`src/rtl/rx_ltssm.sv`:
```
// rx_ltssm: receive-side LTSSM companion.
//
// Follows the state commanded by the main LTSSM (SetRXState, reloaded every
// cycle), counts consecutive qualifying ordered sets reported by the RX OS
// checker, and raises a one-cycle exit request (RXFinishFlag + RXExitTo) once
// the per-state threshold is met or the Polling/Configuration timer expires.
// Upstream devices also latch the link number seen in CfgLinkWidthStart and
// hand it to the main LTSSM through WriteLinkNum/WriteLinkNumFlag.
//
// Optional build macro: RX_LTSSM_ELECIDLE_EXIT_EN. When defined, 16
// consecutive cycles with every LaneMask lane in electrical idle while in
// states 2..10 request an exit to DetectQuiet. When undefined, RxElecIdle
// and LaneMask are ignored.
//
// Ports:
//   Pclk, Reset        clock, asynchronous active-low reset
//   SetRXState [3:0]   state commanded by the main LTSSM
//   RXFinishFlag       one-cycle exit request
//   RXExitTo [3:0]     requested next state; holds its last value between pulses
//   OSValid            qualifier: OSType/OSLinkNum/OSLaneNum describe one
//                      deskewed ordered set in any cycle where OSValid is high;
//                      there is no backpressure, every valid OS is consumed
//   OSType [2:0]       000 TS1, 001 TS2, 100 IDLE, others don't-care
//   OSLinkNum [7:0]    link number field (0 = PAD)
//   OSLaneNum [7:0]    lane number field (0 = PAD)
//   ReadLinkNum [7:0]  link number currently stored by the main LTSSM
//   WriteLinkNum [7:0] link number to store (upstream only)
//   WriteLinkNumFlag   one-cycle store strobe, coincident with RXFinishFlag
//   RxElecIdle, LaneMask [LANESNUMBER-1:0]  PIPE elec-idle and detected lanes
//   dbg_state [3:0]    current state register, for observation only
module rx_ltssm #(
  parameter int LANESNUMBER    = 16,
  parameter int DEVICETYPE     = 0,
  parameter int TIMEOUT_CYCLES = 24000
) (
  input  logic                   Pclk,
  input  logic                   Reset,
  input  logic [3:0]             SetRXState,
  output logic                   RXFinishFlag,
  output logic [3:0]             RXExitTo,
  input  logic                   OSValid,
  input  logic [2:0]             OSType,
  input  logic [7:0]             OSLinkNum,
  input  logic [7:0]             OSLaneNum,
  input  logic [7:0]             ReadLinkNum,
  output logic [7:0]             WriteLinkNum,
  output logic                   WriteLinkNumFlag,
  input  logic [LANESNUMBER-1:0] RxElecIdle,
  input  logic [LANESNUMBER-1:0] LaneMask,
  output logic [3:0]             dbg_state
);

  localparam logic [3:0] ST_DETECT_QUIET  = 4'h0;
  localparam logic [3:0] ST_DETECT_ACTIVE = 4'h1;
  localparam logic [3:0] ST_POLL_ACTIVE   = 4'h2;
  localparam logic [3:0] ST_POLL_CONFIG   = 4'h3;
  localparam logic [3:0] ST_CFG_LW_START  = 4'h4;
  localparam logic [3:0] ST_CFG_LW_ACCEPT = 4'h5;
  localparam logic [3:0] ST_CFG_LN_WAIT   = 4'h6;
  localparam logic [3:0] ST_CFG_LN_ACTIVE = 4'h7;
  localparam logic [3:0] ST_CFG_COMPLETE  = 4'h8;
  localparam logic [3:0] ST_CFG_IDLE      = 4'h9;
  localparam logic [3:0] ST_L0            = 4'hA;
  localparam logic [3:0] ST_IDLE          = 4'hF;

  localparam int             TW         = (TIMEOUT_CYCLES > 2) ? $clog2(TIMEOUT_CYCLES) : 1;
  localparam logic [TW-1:0]  TIMER_LAST = TW'(TIMEOUT_CYCLES - 1);

  logic [3:0]    state;
  logic [3:0]    cnt;
  logic [3:0]    cnt_inc;
  logic [3:0]    cnt_nxt;
  logic [3:0]    thr;
  logic [3:0]    exit_to;
  logic [3:0]    fire_to;
  logic [TW-1:0] timer;
  logic          done;
  logic [7:0]    cap_link;

  logic state_chg;
  logic is_ts1;
  logic is_ts2;
  logic is_idle;
  logic link_ok;
  logic match;
  logic relink;
  logic capture;
  logic os_exit;
  logic timer_run;
  logic timeout;
  logic eidle_exit;
  logic fire;

  assign dbg_state = state;
  assign is_ts1    = (OSType == 3'b000);
  assign is_ts2    = (OSType == 3'b001);
  assign is_idle   = (OSType == 3'b100);
  assign link_ok   = (OSLinkNum == ReadLinkNum);
  assign state_chg = (SetRXState != state);

  always_comb begin
    match   = 1'b0;
    relink  = 1'b0;
    thr     = 4'd8;
    exit_to = ST_DETECT_QUIET;
    case (state)
      ST_POLL_ACTIVE: begin
        match   = is_ts1 || is_ts2;
        exit_to = ST_POLL_CONFIG;
      end
      ST_POLL_CONFIG: begin
        match   = is_ts2;
        exit_to = ST_CFG_LW_START;
      end
      ST_CFG_LW_START: begin
        thr     = 4'd2;
        exit_to = ST_CFG_LW_ACCEPT;
        if (DEVICETYPE == 1) begin
          // Any non-PAD TS1 qualifies; a different link number than the one
          // captured restarts the run at 1 with the new number.
          match  = is_ts1 && (OSLinkNum != 8'h00);
          relink = match && (cnt != 4'd0) && (OSLinkNum != cap_link);
        end else begin
          match  = is_ts1 && link_ok;
        end
      end
      ST_CFG_LW_ACCEPT: begin
        thr     = 4'd2;
        match   = is_ts1 && link_ok && (OSLaneNum != 8'h00);
        exit_to = ST_CFG_LN_WAIT;
      end
      ST_CFG_LN_WAIT: begin
        thr     = 4'd2;
        match   = is_ts1 && link_ok;
        exit_to = ST_CFG_LN_ACTIVE;
      end
      ST_CFG_LN_ACTIVE: begin
        thr     = 4'd2;
        match   = (is_ts1 || is_ts2) && link_ok;
        exit_to = ST_CFG_COMPLETE;
      end
      ST_CFG_COMPLETE: begin
        match   = is_ts2 && link_ok;
        exit_to = ST_CFG_IDLE;
      end
      ST_CFG_IDLE: begin
        match   = is_idle;
        exit_to = ST_L0;
      end
      default: begin
        match   = 1'b0;
      end
    endcase

    cnt_inc = (cnt == 4'hF) ? 4'hF : cnt + 4'd1;
    if (!OSValid)    cnt_nxt = cnt;
    else if (!match) cnt_nxt = 4'd0;
    else if (relink) cnt_nxt = 4'd1;
    else             cnt_nxt = cnt_inc;

    os_exit   = OSValid && match && (cnt_nxt >= thr);
    capture   = (DEVICETYPE == 1) && (state == ST_CFG_LW_START) && OSValid &&
                match && ((cnt == 4'd0) || relink);
    timer_run = (state >= ST_POLL_ACTIVE) && (state <= ST_CFG_IDLE);
    timeout   = timer_run && (timer == TIMER_LAST);
    fire      = !done && (os_exit || timeout || eidle_exit);
    // OS threshold outranks both timeout and electrical-idle exits.
    fire_to   = os_exit ? exit_to : ST_DETECT_QUIET;
  end

  always_ff @(posedge Pclk or negedge Reset) begin
    if (!Reset) begin
      state            <= ST_IDLE;
      RXFinishFlag     <= 1'b0;
      RXExitTo         <= 4'h0;
      WriteLinkNum     <= 8'h00;
      WriteLinkNumFlag <= 1'b0;
      cnt              <= 4'd0;
      timer            <= '0;
      done             <= 1'b0;
      cap_link         <= 8'h00;
    end else begin
      state            <= SetRXState;
      RXFinishFlag     <= 1'b0;
      WriteLinkNumFlag <= 1'b0;
      if (state_chg) begin
        // The OS arriving in the switching cycle belongs to no state.
        cnt   <= 4'd0;
        timer <= '0;
        done  <= 1'b0;
      end else begin
        cnt <= cnt_nxt;
        if (timer_run && !timeout) timer <= timer + TW'(1);
        if (capture) cap_link <= OSLinkNum;
        if (fire) begin
          RXFinishFlag <= 1'b1;
          RXExitTo     <= fire_to;
          done         <= 1'b1;
          if ((DEVICETYPE == 1) && (state == ST_CFG_LW_START) && os_exit) begin
            WriteLinkNum     <= cap_link;
            WriteLinkNumFlag <= 1'b1;
          end
        end
      end
    end
  end

`ifdef RX_LTSSM_ELECIDLE_EXIT_EN
  logic [3:0] eidle_cnt;
  logic       eidle_zone;
  logic       all_idle;

  assign eidle_zone = (state >= ST_POLL_ACTIVE) && (state <= ST_L0);
  assign all_idle   = ((RxElecIdle & LaneMask) == LaneMask);
  // eidle_cnt holds the number of earlier consecutive idle cycles, so the
  // 16th idle cycle is the one that sees 15.
  assign eidle_exit = eidle_zone && all_idle && (eidle_cnt == 4'hF);

  always_ff @(posedge Pclk or negedge Reset) begin
    if (!Reset) begin
      eidle_cnt <= 4'd0;
    end else if (state_chg || !eidle_zone || !all_idle) begin
      eidle_cnt <= 4'd0;
    end else if (eidle_cnt != 4'hF) begin
      eidle_cnt <= eidle_cnt + 4'd1;
    end
  end
`else
  logic unused_eidle;
  assign eidle_exit   = 1'b0;
  assign unused_eidle = ^{RxElecIdle, LaneMask, ST_DETECT_ACTIVE};
`endif

endmodule

```
`config.mk`:
```
export PLATFORM = asap7
export DESIGN_NAME = rx_ltssm
export DESIGN_NICKNAME = d
export VERILOG_FILES = /design/src/rtl/rx_ltssm.sv
export SDC_FILE = /design/constraint.sdc
export NUM_CORES = 1
export LEC_CHECK = 0
export BUFFER_PORTS_ARGS = -buffer_cell BUFx2_ASAP7_75t_R
export CORE_MARGIN = 1.5
export CORE_UTILIZATION = 50
export CORNER = TC
export CTS_CLUSTER_DIAMETER = 8
export DETAILED_ROUTE_END_ITERATION = 7
export PLACE_DENSITY = 0.81
export SLEW_MARGIN = 10
export SYNTH_ARGS = -nofsm -noshare
export SYNTH_HDL_FRONTEND = slang
export SYNTH_SLANG_ARGS = --single-unit
```
`constraint.sdc`:
```
# times in ps, capacitances in fF
create_clock -name Pclk -period 400 [get_ports Pclk]
set_clock_uncertainty 20 [all_clocks]
set_input_delay 40 -clock Pclk [delete_from_list [all_inputs] [get_ports Pclk]]
set_output_delay 40 -clock Pclk [all_outputs]
set_load 2 [all_outputs]
```
; ---- Word-level counts from Yosys, hierarchy flattened
; Cells that the tools add are included.
[totals]
out_inout_bits = 18
register_bits = 29
in_bits = 66
wordCells = 61
[classes]
n_eq_ne = 14
n_lt_le_gt_ge = 3
n_bitwise = 1
muxes = 14
add_sub_neg = 2
reduce_logical = 21
[ops]
columns = operator, n
row1 = one-hot mux 4 bit (8 select lines), 1
row2 = 2-to-1 mux 15 bit, 2
row3 = 2-to-1 mux 4 bit, 6
row4 = equality test 4 x 3 -> 1 bit (second input constant), 4
row5 = adder 15 x 1 -> 15 bit (second input constant), 1
row6 = equality test 15 bit (second input constant), 1
row7 = equality test 4 bit (second input constant), 3
row8 = logical AND 1 bit, 10
row9 = equality test 4 x 2 -> 1 bit (second input constant), 2
row10 = equality test 8 bit, 1
row11 = nonzero test 8 bit, 1
row12 = one-hot mux 1 bit (7 select lines), 1
row13 = adder 4 x 1 -> 4 bit (second input constant), 1
row14 = greater-or-equal comparator 4 x 2 -> 1 bit (second input constant), 1
row15 = greater-or-equal comparator 4 bit, 1
row16 = less-or-equal comparator 4 bit (second input constant), 1
row17 = 2-to-1 mux 1 bit, 4
row18 = inequality test 4 bit, 1
row19 = nonzero test 2 bit, 2
row20 = OR reduction 4 bit, 1
row21 = equality test 3 x 1 -> 1 bit (second input constant), 1
row22 = equality test 3 bit (second input constant), 1
row23 = zero test 3 bit, 1
row24 = zero test 1 bit, 2
row25 = 4 further kinds, 5

; ---- Depth between registers and ports, before layout
; Gate-level depths: netlist (run 1).
[logic_depth]
depth_word = 12
ltp_mapped = 8
mapped_depth_nobuf = 6

; ---- Worst setup path before layout (run 1)
; Ideal clock, no wire load.
[synth_timing]
path_kind = register to register
start = reg timer[1]
end = reg timer[12]
path_buffers = 1
arrival_time_ps = 343.5
synth_period_minus_slack_ps = 382.3
path_slack_ps = 17.7
setup_ps = 18.8
stages_incl_launch_ff = 8
required_ps = 361.2
cell_sequence = DFFASRHQNx1 -> OR3x1 -> OR4x1 -> OR5x1 -> BUFx3 -> OR5x1 -> XOR2x2 -> AND2x2
[synth_between]
elab_chain_len = 5
word_cells_on_any_way = 8
classes_between = add/sub (1) / eq/ne (1) / mux (2) / reduce/logical (4)
[synth_lines]
columns = item, line_no
row1 = start: declaration, 76  ; logic [TW-1:0] timer;
row2 = start signal: assignment, 193  ; if (timer_run && !timeout) timer <= timer + TW'(1);
row3 = branches (longest 5 deep; another with adder 15 x 1 -> 15 bit), n/a
; Parallel ways; which one is timed is not known. The select of a mux whose other input is x is not followed.
; A chain may end at the register's enable or synchronous reset.

; ---- Worst setup path in the final report (run 1)
[layout_timing]
start = reg timer[2]
end = reg timer[14]
; The elaborated chain is that of the path after synthesis.

==> flow_summary.ini, run 1 <==
[run_status]
outcome = completed

[grt]
grt_start_max_net_pins = 30
globalRouteOverflowTotal = 0
grt_pass1_wl_um = 864
track_usage_pct = 6.11
first_global_vias = 1875

[detailed_routing]
drtIter0Drc = 31
totalWireLength_um = 506
drc = 0
drtAntennaViolNets = 0
drt-pass1-iter-count = 3
avgViaCountPerCell = 6.01
num_vias = 1947
wl_per_cell_um = 1.56

[power_and_ir_drop]
switching_share_pct = 32.1
intPower_uw = 91.5
pwr-share-clk_pct = 37.8
ir_worst_vdd_uv = 978
power_density_nw_per_um2 = 4010
leakagePower_nw = 23.9
p_comb_share_pct = 22.0
power.share.sequential_pct = 40.2
switchingPower_uw = 43.2

[place]
dp_hpwl_um = 403
preCtsSetupSlack_ps = 28.1
dpl.cell_count = 308
numPortBuffers = 42
gp_congestion = 0.520

[setup_path]
crit_arrival_ps = 392
worstPathCellList = OR3x1, OR4x1, OR5x1, BUFx3, OR5x1, XNOR2x1, AND2x2
r2r_cells = 7
cpPeakStageDelay_ps = 73
cpMostUsedCell = OR5x1
crit_path_end_kind = flop
worstPathRequired_ps = 412
rr_endpoint = timer[14]
cp-start-kind = flop
ff2ff_setup_slack_ps = 21
crit_path_max_fanout = 6
r2r_start = timer[2]
cpMaxStageDelayCell = DFFASRHQNx1
critical_path_class = flop to flop

[die]
dieArea_um2 = 107
dieWidth_um = 10.3
fp.dieH_um = 10.3
placementRows = 26
coreArea_um2 = 51.2
start_util_pct = 52.4
ioPinCount = 84

[cts]
root_buffer = BUFx2
insertion_delay_ps = 50
cts_resized = 0
cts_tree = done
htreeDepth = 2
clockBufferDepth = 2
cts-buffers-inserted = 5
post-cts-setup-buffers = 0
clkTransAtPathRegs_ps = 28
cts.sinks = 29

[timing]
clock.fmax_mhz = 2640
fin_tns_setup_ps = 0
hold_violations = 0
tightest_slew_ps = 129
maxSlewHeadroom_pct = 59.7
slew_viol_final = 0
worst_slack_ps = 20.6
period_share_pct = 94.9
finalCriticalPeriod_ps = 379
whs_ps = 2.01
setup_viol = 0
rsz0062_at_grt = no

[cells_and_area]
drive_above_1_share_pct = 40.4
final_cell_mix = 57 x BUFx2, 29 x DFFASRHQNx1, 29 x TIEHIx1
area_growth_pct = 25.2
fillCellCount = 289
layout.cells.most_common = BUFx2
insertedDiodeCount = 0
nets = 338
stdcell_count = 324

[synth]
yosysTopAreaCellShare_pct = 41.0
yosysSeqAreaShare_pct = 41.0
synth_area_leaders = DFFASRHQNx1 41%, XOR2x2 9.0%, OAI21x1 4.4%
ys_ff_latch = 29
synth_area_leader_cell = DFFASRHQNx1
avgSynthCellArea_um2 = 0.143
ys_types = 31
syn_inst = 188
netlist_area_um2 = 26.8
yosys_warnings = 1

[min_path]
min_path_type = primary input to async pin

[run]
maxCapViolCount = 0
## per-layer routing
metal	vias to the layer above	track usage [%]	wire length, µm
M3	101	12.3	252
M1	761	-	-
M2	1040	12.0	176
M7	-	0	0
M5	0	2.92	36
M4	45	2.57	40
M6	0	0	0
## kinds of logic after synthesis
group / after synthesis / synth area share (%)
xor+xnor: 20 / 12.0
other cells: 2 / 0.326
simple gates: 68 / 24.0
buf+inv: 36 / 7.72
flops: 29 / 41.0
compound gates: 33 / 15.0
## worst max-delay path by stage
| stage | from | end | slack (ps) | depth (start not counted) |
|---|---|---|---|---|
| final | timer[2] | timer[14] | 21 | 7 |
| after global routing | timer[2] | timer[14] | 14 | 7 |
| after CTS | timer[2] | timer[14] | 23 | 7 |
| after floorplan | timer[1] | timer[12] | 18 | 7 |
| after detailed placement | timer[2] | timer[14] | 28 | 7 |
| after global placement | timer[2] | timer[14] | 29 | 7 |
## cells in the mapped netlist, drive strengths merged
master / instances
DFFASRHQN: 29
INV: 20
BUF: 16
XOR2: 15
AND2: 10
AND3: 10
OAI21: 10
OR3: 10
NAND2: 9
OR4: 7
NOR2: 6
OA211: 6
OR5: 6
OR2: 5
XNOR2: 5
AO21: 4
OA21: 4
OAI22: 4
AND4: 2
AOI21: 2
AND5: 1
AO22: 1
AO31: 1
AOI221: 1
NAND3: 1
NOR3: 1
TIEHI: 1
TIELO: 1
## flip-flops by register name, summed over array words and instances, names as in the netlist
register      count
RXFinishFlag      1
done              1
cnt               4
dbg_state         4
timer            15
RXExitTo          4
## power by group through the flow
stage               Clock (mW)  Sequential [mW]  Combinational, mW
CTS                     0.0516           0.0542             0.0294
finish                  0.0509           0.0542             0.0296
global route            0.0543           0.0542             0.0313
detailed placement           0           0.0559             0.0278
global placement             0           0.0559             0.0276
floorplan                    0           0.0553             0.0199
## worst max-delay path, delay by kind of cell (launching register included)
family	cells	cell delay, ps
xor+xnor	1	15
buf+inv	1	27
flops	1	73
simple gates	5	227
## stage by stage
step / util (%) / power, mW / cell area, µm²
3_3_place_gp: 63.1 / 0.0836 / 32.3
2_1_floorplan: - / 0.0753 / 28.4
3_5_place_dp: 63.1 / 0.0838 / 32.3
5_1_grt: 65.6 / 0.140 / 33.6
4_1_cts: 65.6 / 0.135 / 33.6
6_report: 65.6 / 0.135 / 33.6
## layout make-up
type	instances	area [µm²]	area share, %
tie cells	38	1.66	4.95
multi-input cells	121	13.7	40.7
repair buffers	57	4.24	12.6
flip-flops and latches	29	11.0	32.7
inverters	20	0.889	2.65
well taps	52	1.52	4.52
clock buffers	7	0.612	1.82
## timing repair
action                                 CTS  global route
hold buffers                             9             0
endpoints found under the hold margin   29             0
setup endpoints to repair                0             0
Note: power is estimated with default switching activity, not from simulation.
==> run 2: changes to the inputs <==
Settings changed: CORE_UTILIZATION 50 to 30, CTS_BUF_LIST set to BUFx8_ASAP7_75t_R, PLACE_DENSITY 0.81 to 0.54.
==> flow_summary.ini, run 2 (synthesis gave the netlist of run 1 again) <==
[power_and_ir_drop]
leakagePower_nw = 25.3
ir_worst_vdd_uv = 1890
fin_total_pwr_uw = 166
p_comb_share_pct = 17.9
intPower_uw = 120
switching_share_pct = 27.9
switchingPower_uw = 46.5
pwr-share-clk_pct = 49.3
power_density_nw_per_um2 = 4790
power.share.sequential_pct = 32.8

[timing]
setup_viol = 0
fin_tns_setup_ps = 0
tightest_slew_ps = 137
maxSlewHeadroom_pct = 57.1
rsz0062_at_grt = no
clock.fmax_mhz = 2670
period_share_pct = 93.7
slew_viol_final = 0
finalCriticalPeriod_ps = 375
hold_violations = 0

[setup_path]
worstPathRequired_ps = 409
critical_path_class = flop to flop
r2r_cells = 7
crit_path_end_kind = flop
cp-start-kind = flop
crit_path_max_fanout = 6
crit_arrival_ps = 383

[place]
gp_congestion = 0.516
dpl.cell_count = 327
numPortBuffers = 42
dp_hpwl_um = 417
place_area_um2 = 33.0

[cells_and_area]
fillCellCount = 458
drive_above_1_share_pct = 40.7
final_cell_mix = 51 x BUFx2, 29 x DFFASRHQNx1, 29 x TIEHIx1
area_growth_pct = 29.7
layout.cells.most_common = BUFx2
stdcell_count = 343
fin_area_um2 = 34.8
nets = 341
regMostFlops = timer
insertedDiodeCount = 0
largest_register_ffs = 15

[cts]
htreeDepth = 2
cts_tree = done
post-cts-setup-buffers = 0
root_buffer = BUFx8
cts_resized = 0
clockBufferDepth = 2
ctsHoldBuffers = 9
insertion_delay_ps = 46
cts-buffers-inserted = 5
clkTransAtPathRegs_ps = 13
cts.sinks = 29

[detailed_routing]
drtIter0Drc = 22
wl_m3_um = 221
avgViaCountPerCell = 5.63
wl_m4_um = 36
wl_m2_um = 212
num_vias = 1931
drtAntennaViolNets = 0
top_layer = M5
drt-pass1-iter-count = 2
wl_per_cell_um = 1.53
totalWireLength_um = 524
drc = 0

[grt]
globalRouteOverflowTotal = 0
grt_start_max_net_pins = 30
track_usage_pct = 4.30
first_global_vias = 1884
grt_pass1_wl_um = 857

[run]
maxCapViolCount = 0

[die]
start_util_pct = 31.1
dieArea_um2 = 155
dieWidth_um = 12.5
fp.dieH_um = 12.5
coreArea_um2 = 86.3
ioPinCount = 84
placementRows = 34

[min_path]
min_path_type = primary input to flop
whs_path_depth = 3

[run_status]
outcome = completed
## run 2: changes by cell type in the layout (fill, tap and decap cells not counted)
cell   previous run  this run
BUFx8             1         6
BUFx3             6         9
INVx1            19        20
BUFx2            57        51
## run 2: cell type report
cell class | instances | area [µm²] | share of cell area [%]
Inverter | 20 | 0.889 | 2.56
Sequential cell | 29 | 11.0 | 31.6
Clock inverter | 1 | 0.0437 | 0.126
Tap cell | 68 | 1.98 | 5.70
Timing Repair Buffer | 60 | 4.51 | 13.0
Tie cell | 38 | 1.66 | 4.78
Multi-Input combinational cell | 121 | 13.7 | 39.3
Clock buffer | 6 | 1.05 | 3.02
## run 2: power by group through the flow
stage	registers, mW	clock network, mW	logic [mW]
2_1_floorplan	0.0553	0	0.0199
3_5_place_dp	0.0558	0	0.0285
5_1_grt	0.0547	0.0857	0.0319
6_report	0.0546	0.0820	0.0298
3_3_place_gp	0.0558	0	0.0284
4_1_cts	0.0546	0.0833	0.0300
## run 2: final timing paths
kind,startpoint,endpoint,slack (ps)
max,timer[2],timer[14],25
max in group asynchronous,Reset,dbg_state[1],284
min,SetRXState[1],dbg_state[1],12
min in group asynchronous,Reset,timer[8],13
max reg2reg,timer[2],timer[14],25
min reg2reg,RXExitTo[2],RXExitTo[2],37
## run 2: stage by stage
stage | util (%) | hold slack (ps) | setup slack (ps)
floorplan | - | -6.67 | 17.7
global placement | 38.3 | 27.7 | 27.9
CTS | 40.3 | 10.9 | 25.1
detailed placement | 38.3 | 27.9 | 27.5
finish | 40.3 | 11.5 | 25.2
global route | 40.3 | 11.7 | 16.8
## run 2: metal layers
layer / global-route usage (%) / up-vias
M7: 0 / -
M6: 0 / 0
M5: 2.26 / 0
M4: 1.83 / 44
M3: 7.64 / 89
M2: 9.52 / 1031
M1: - / 767
## run 2: critical path: stages (launching register included)
cell	delay, ps
DFFASRHQNx1	69
OR3x1	45
OR4x1	50
OR5x1	53
BUFx3	27
OR5x1	56
XNOR2x1	15
AND2x2	21
==> run 3: changes to the inputs <==
Settings changed: CORE_MARGIN 1.5 to not set.
==> flow_summary.ini, run 3 (synthesis gave the netlist of run 1 again) <==
[run_status]
outcome = completed

[power_and_ir_drop]
p_comb_share_pct = 18.8
power_density_nw_per_um2 = 4590
pwr-share-clk_pct = 46.8
power.share.sequential_pct = 34.4
switchingPower_uw = 46.3
intPower_uw = 113
ir_worst_vdd_uv = 1500
switching_share_pct = 29.1
leakagePower_nw = 24.9

[cells_and_area]
drive_above_1_share_pct = 40.0
nets = 340
regMostFlops = timer
final_cell_mix = 51 x BUFx2, 29 x DFFASRHQNx1, 29 x TIEHIx1
area_growth_pct = 29.1
largest_register_ffs = 15
layout.cells.most_common = BUFx2
insertedDiodeCount = 0

[timing]
rsz0062_at_grt = no
worst_slack_ps = 25.8
tightest_slew_ps = 138
finalCriticalPeriod_ps = 374
maxSlewHeadroom_pct = 56.9
setup_viol = 0
clock.fmax_mhz = 2670
period_share_pct = 93.5
slew_viol_final = 0
fin_tns_setup_ps = 0
hold_violations = 0

[setup_path]
crit_path_end_kind = flop
worstPathRequired_ps = 409
r2r_start = timer[2]
rr_endpoint = timer[14]
cp-start-kind = flop
crit_path_max_fanout = 6
crit_arrival_ps = 383
r2r_cells = 7
ff2ff_setup_slack_ps = 26
critical_path_class = flop to flop

[grt]
grt-busiest-layer = M2
grt_start_max_net_pins = 30
globalRouteOverflowTotal = 0
grt_pass1_wl_um = 822
gr-usage-m4_pct = 1.68
first_global_vias = 1858
grt_util_m2_pct = 10.4
track_usage_pct = 4.71
grt_util_m3_pct = 8.51

[place]
dp_hpwl_um = 387
gp_congestion = 0.533
preCtsSetupSlack_ps = 27.7
numPortBuffers = 42

[detailed_routing]
drc = 0
drtIter0Drc = 37
avgViaCountPerCell = 5.64
drtAntennaViolNets = 0
drt-pass1-iter-count = 2
wl_per_cell_um = 1.46
totalWireLength_um = 500
num_vias = 1936

[die]
placementRows = 34
dieArea_um2 = 131
fp.dieH_um = 11.5
ioPinCount = 84
start_util_pct = 31.1
dieWidth_um = 11.5
coreArea_um2 = 86.3

[cts]
cts_tree = done
clockBufferDepth = 2
post-cts-setup-buffers = 0
htreeDepth = 2
cts-buffers-inserted = 5
clkTransAtPathRegs_ps = 14
cts.sinks = 29
root_buffer = BUFx8
insertion_delay_ps = 46

[min_path]
hp-start = SetRXState[0]
whs_path_depth = 3
min_to = dbg_state[0]
min_path_type = primary input to flop

[run]
maxCapViolCount = 0
-- run 3: cell types whose count changed in the layout (fill, tap and decap cells not counted) --
cell | previous run | this run
BUFx3 | 9 | 8
BUFx8 | 6 | 5
INVx1 | 20 | 22
-- run 3: area by class of cell --
class	instances	area, µm²
clock buffers	5	0.875
clock inverters	3	0.131
fillers	475	51.6
inverters	20	0.889
multi-input cells	121	13.7
flip-flops and latches	29	11.0
well taps	68	1.98
tie cells	38	1.66
repair buffers	59	4.42
-- run 3: layer usage --
metal  vias to the layer above  routed length [µm]  part of all wire [%]
M3                          99                 223                    45
M7                           -                   0                     0
M1                         766                   -                     -
M6                           0                   0                     0
M2                        1027                 195                    39
M5                           2                  43                   8.6
M4                          42                  37                   7.4
-- run 3: through the flow --
stage          hold slack, ps  util [%]  area (µm²)  std cells  power, mW
3_5_place_dp             27.8      38.2        33.0        326     0.0843
3_3_place_gp             27.7      38.2        33.0        326     0.0841
2_1_floorplan           -6.67         -        28.4        224     0.0753
6_report                 11.4      40.1        34.6        343      0.159
5_1_grt                  11.1      40.1        34.6        343      0.165
4_1_cts                  11.3      40.1        34.6        343      0.161
-- run 3: worst max-delay path, cell delays in order (launching register included) --
cell         delay, ps
DFFASRHQNx1         70
OR3x1               45
OR4x1               50
OR5x1               52
BUFx3               27
OR5x1               57
XNOR2x1             15
AND2x2              21
-- run 3: worst max-delay path by stage --
stage / cells past startpoint / slack, ps / from / end
final: 7 / 26 / timer[2] / timer[14]
after global placement: 7 / 28 / timer[2] / timer[14]
after floorplan: 7 / 18 / timer[1] / timer[12]
after global routing: 7 / 17 / timer[2] / timer[14]
after CTS: 7 / 25 / timer[2] / timer[14]
after detailed placement: 7 / 28 / timer[2] / timer[14]
-- run 3: power groups by stage --
| stage | registers [mW] | clock network [mW] | logic [mW] |
|---|---|---|---|
| final | 0.0546 | 0.0743 | 0.0298 |
| after global routing | 0.0547 | 0.0781 | 0.0317 |
| after CTS | 0.0546 | 0.0760 | 0.0300 |
| after detailed placement | 0.0558 | 0 | 0.0285 |
| after global placement | 0.0558 | 0 | 0.0283 |
| after floorplan | 0.0553 | 0 | 0.0199 |
-- run 3: timing repair --
| item | CTS | global route |
|---|---|---|
| hold endpoints to repair | 27 | 0 |
| gates resized for setup | 0 | 0 |
| hold buffers | 9 | 0 |
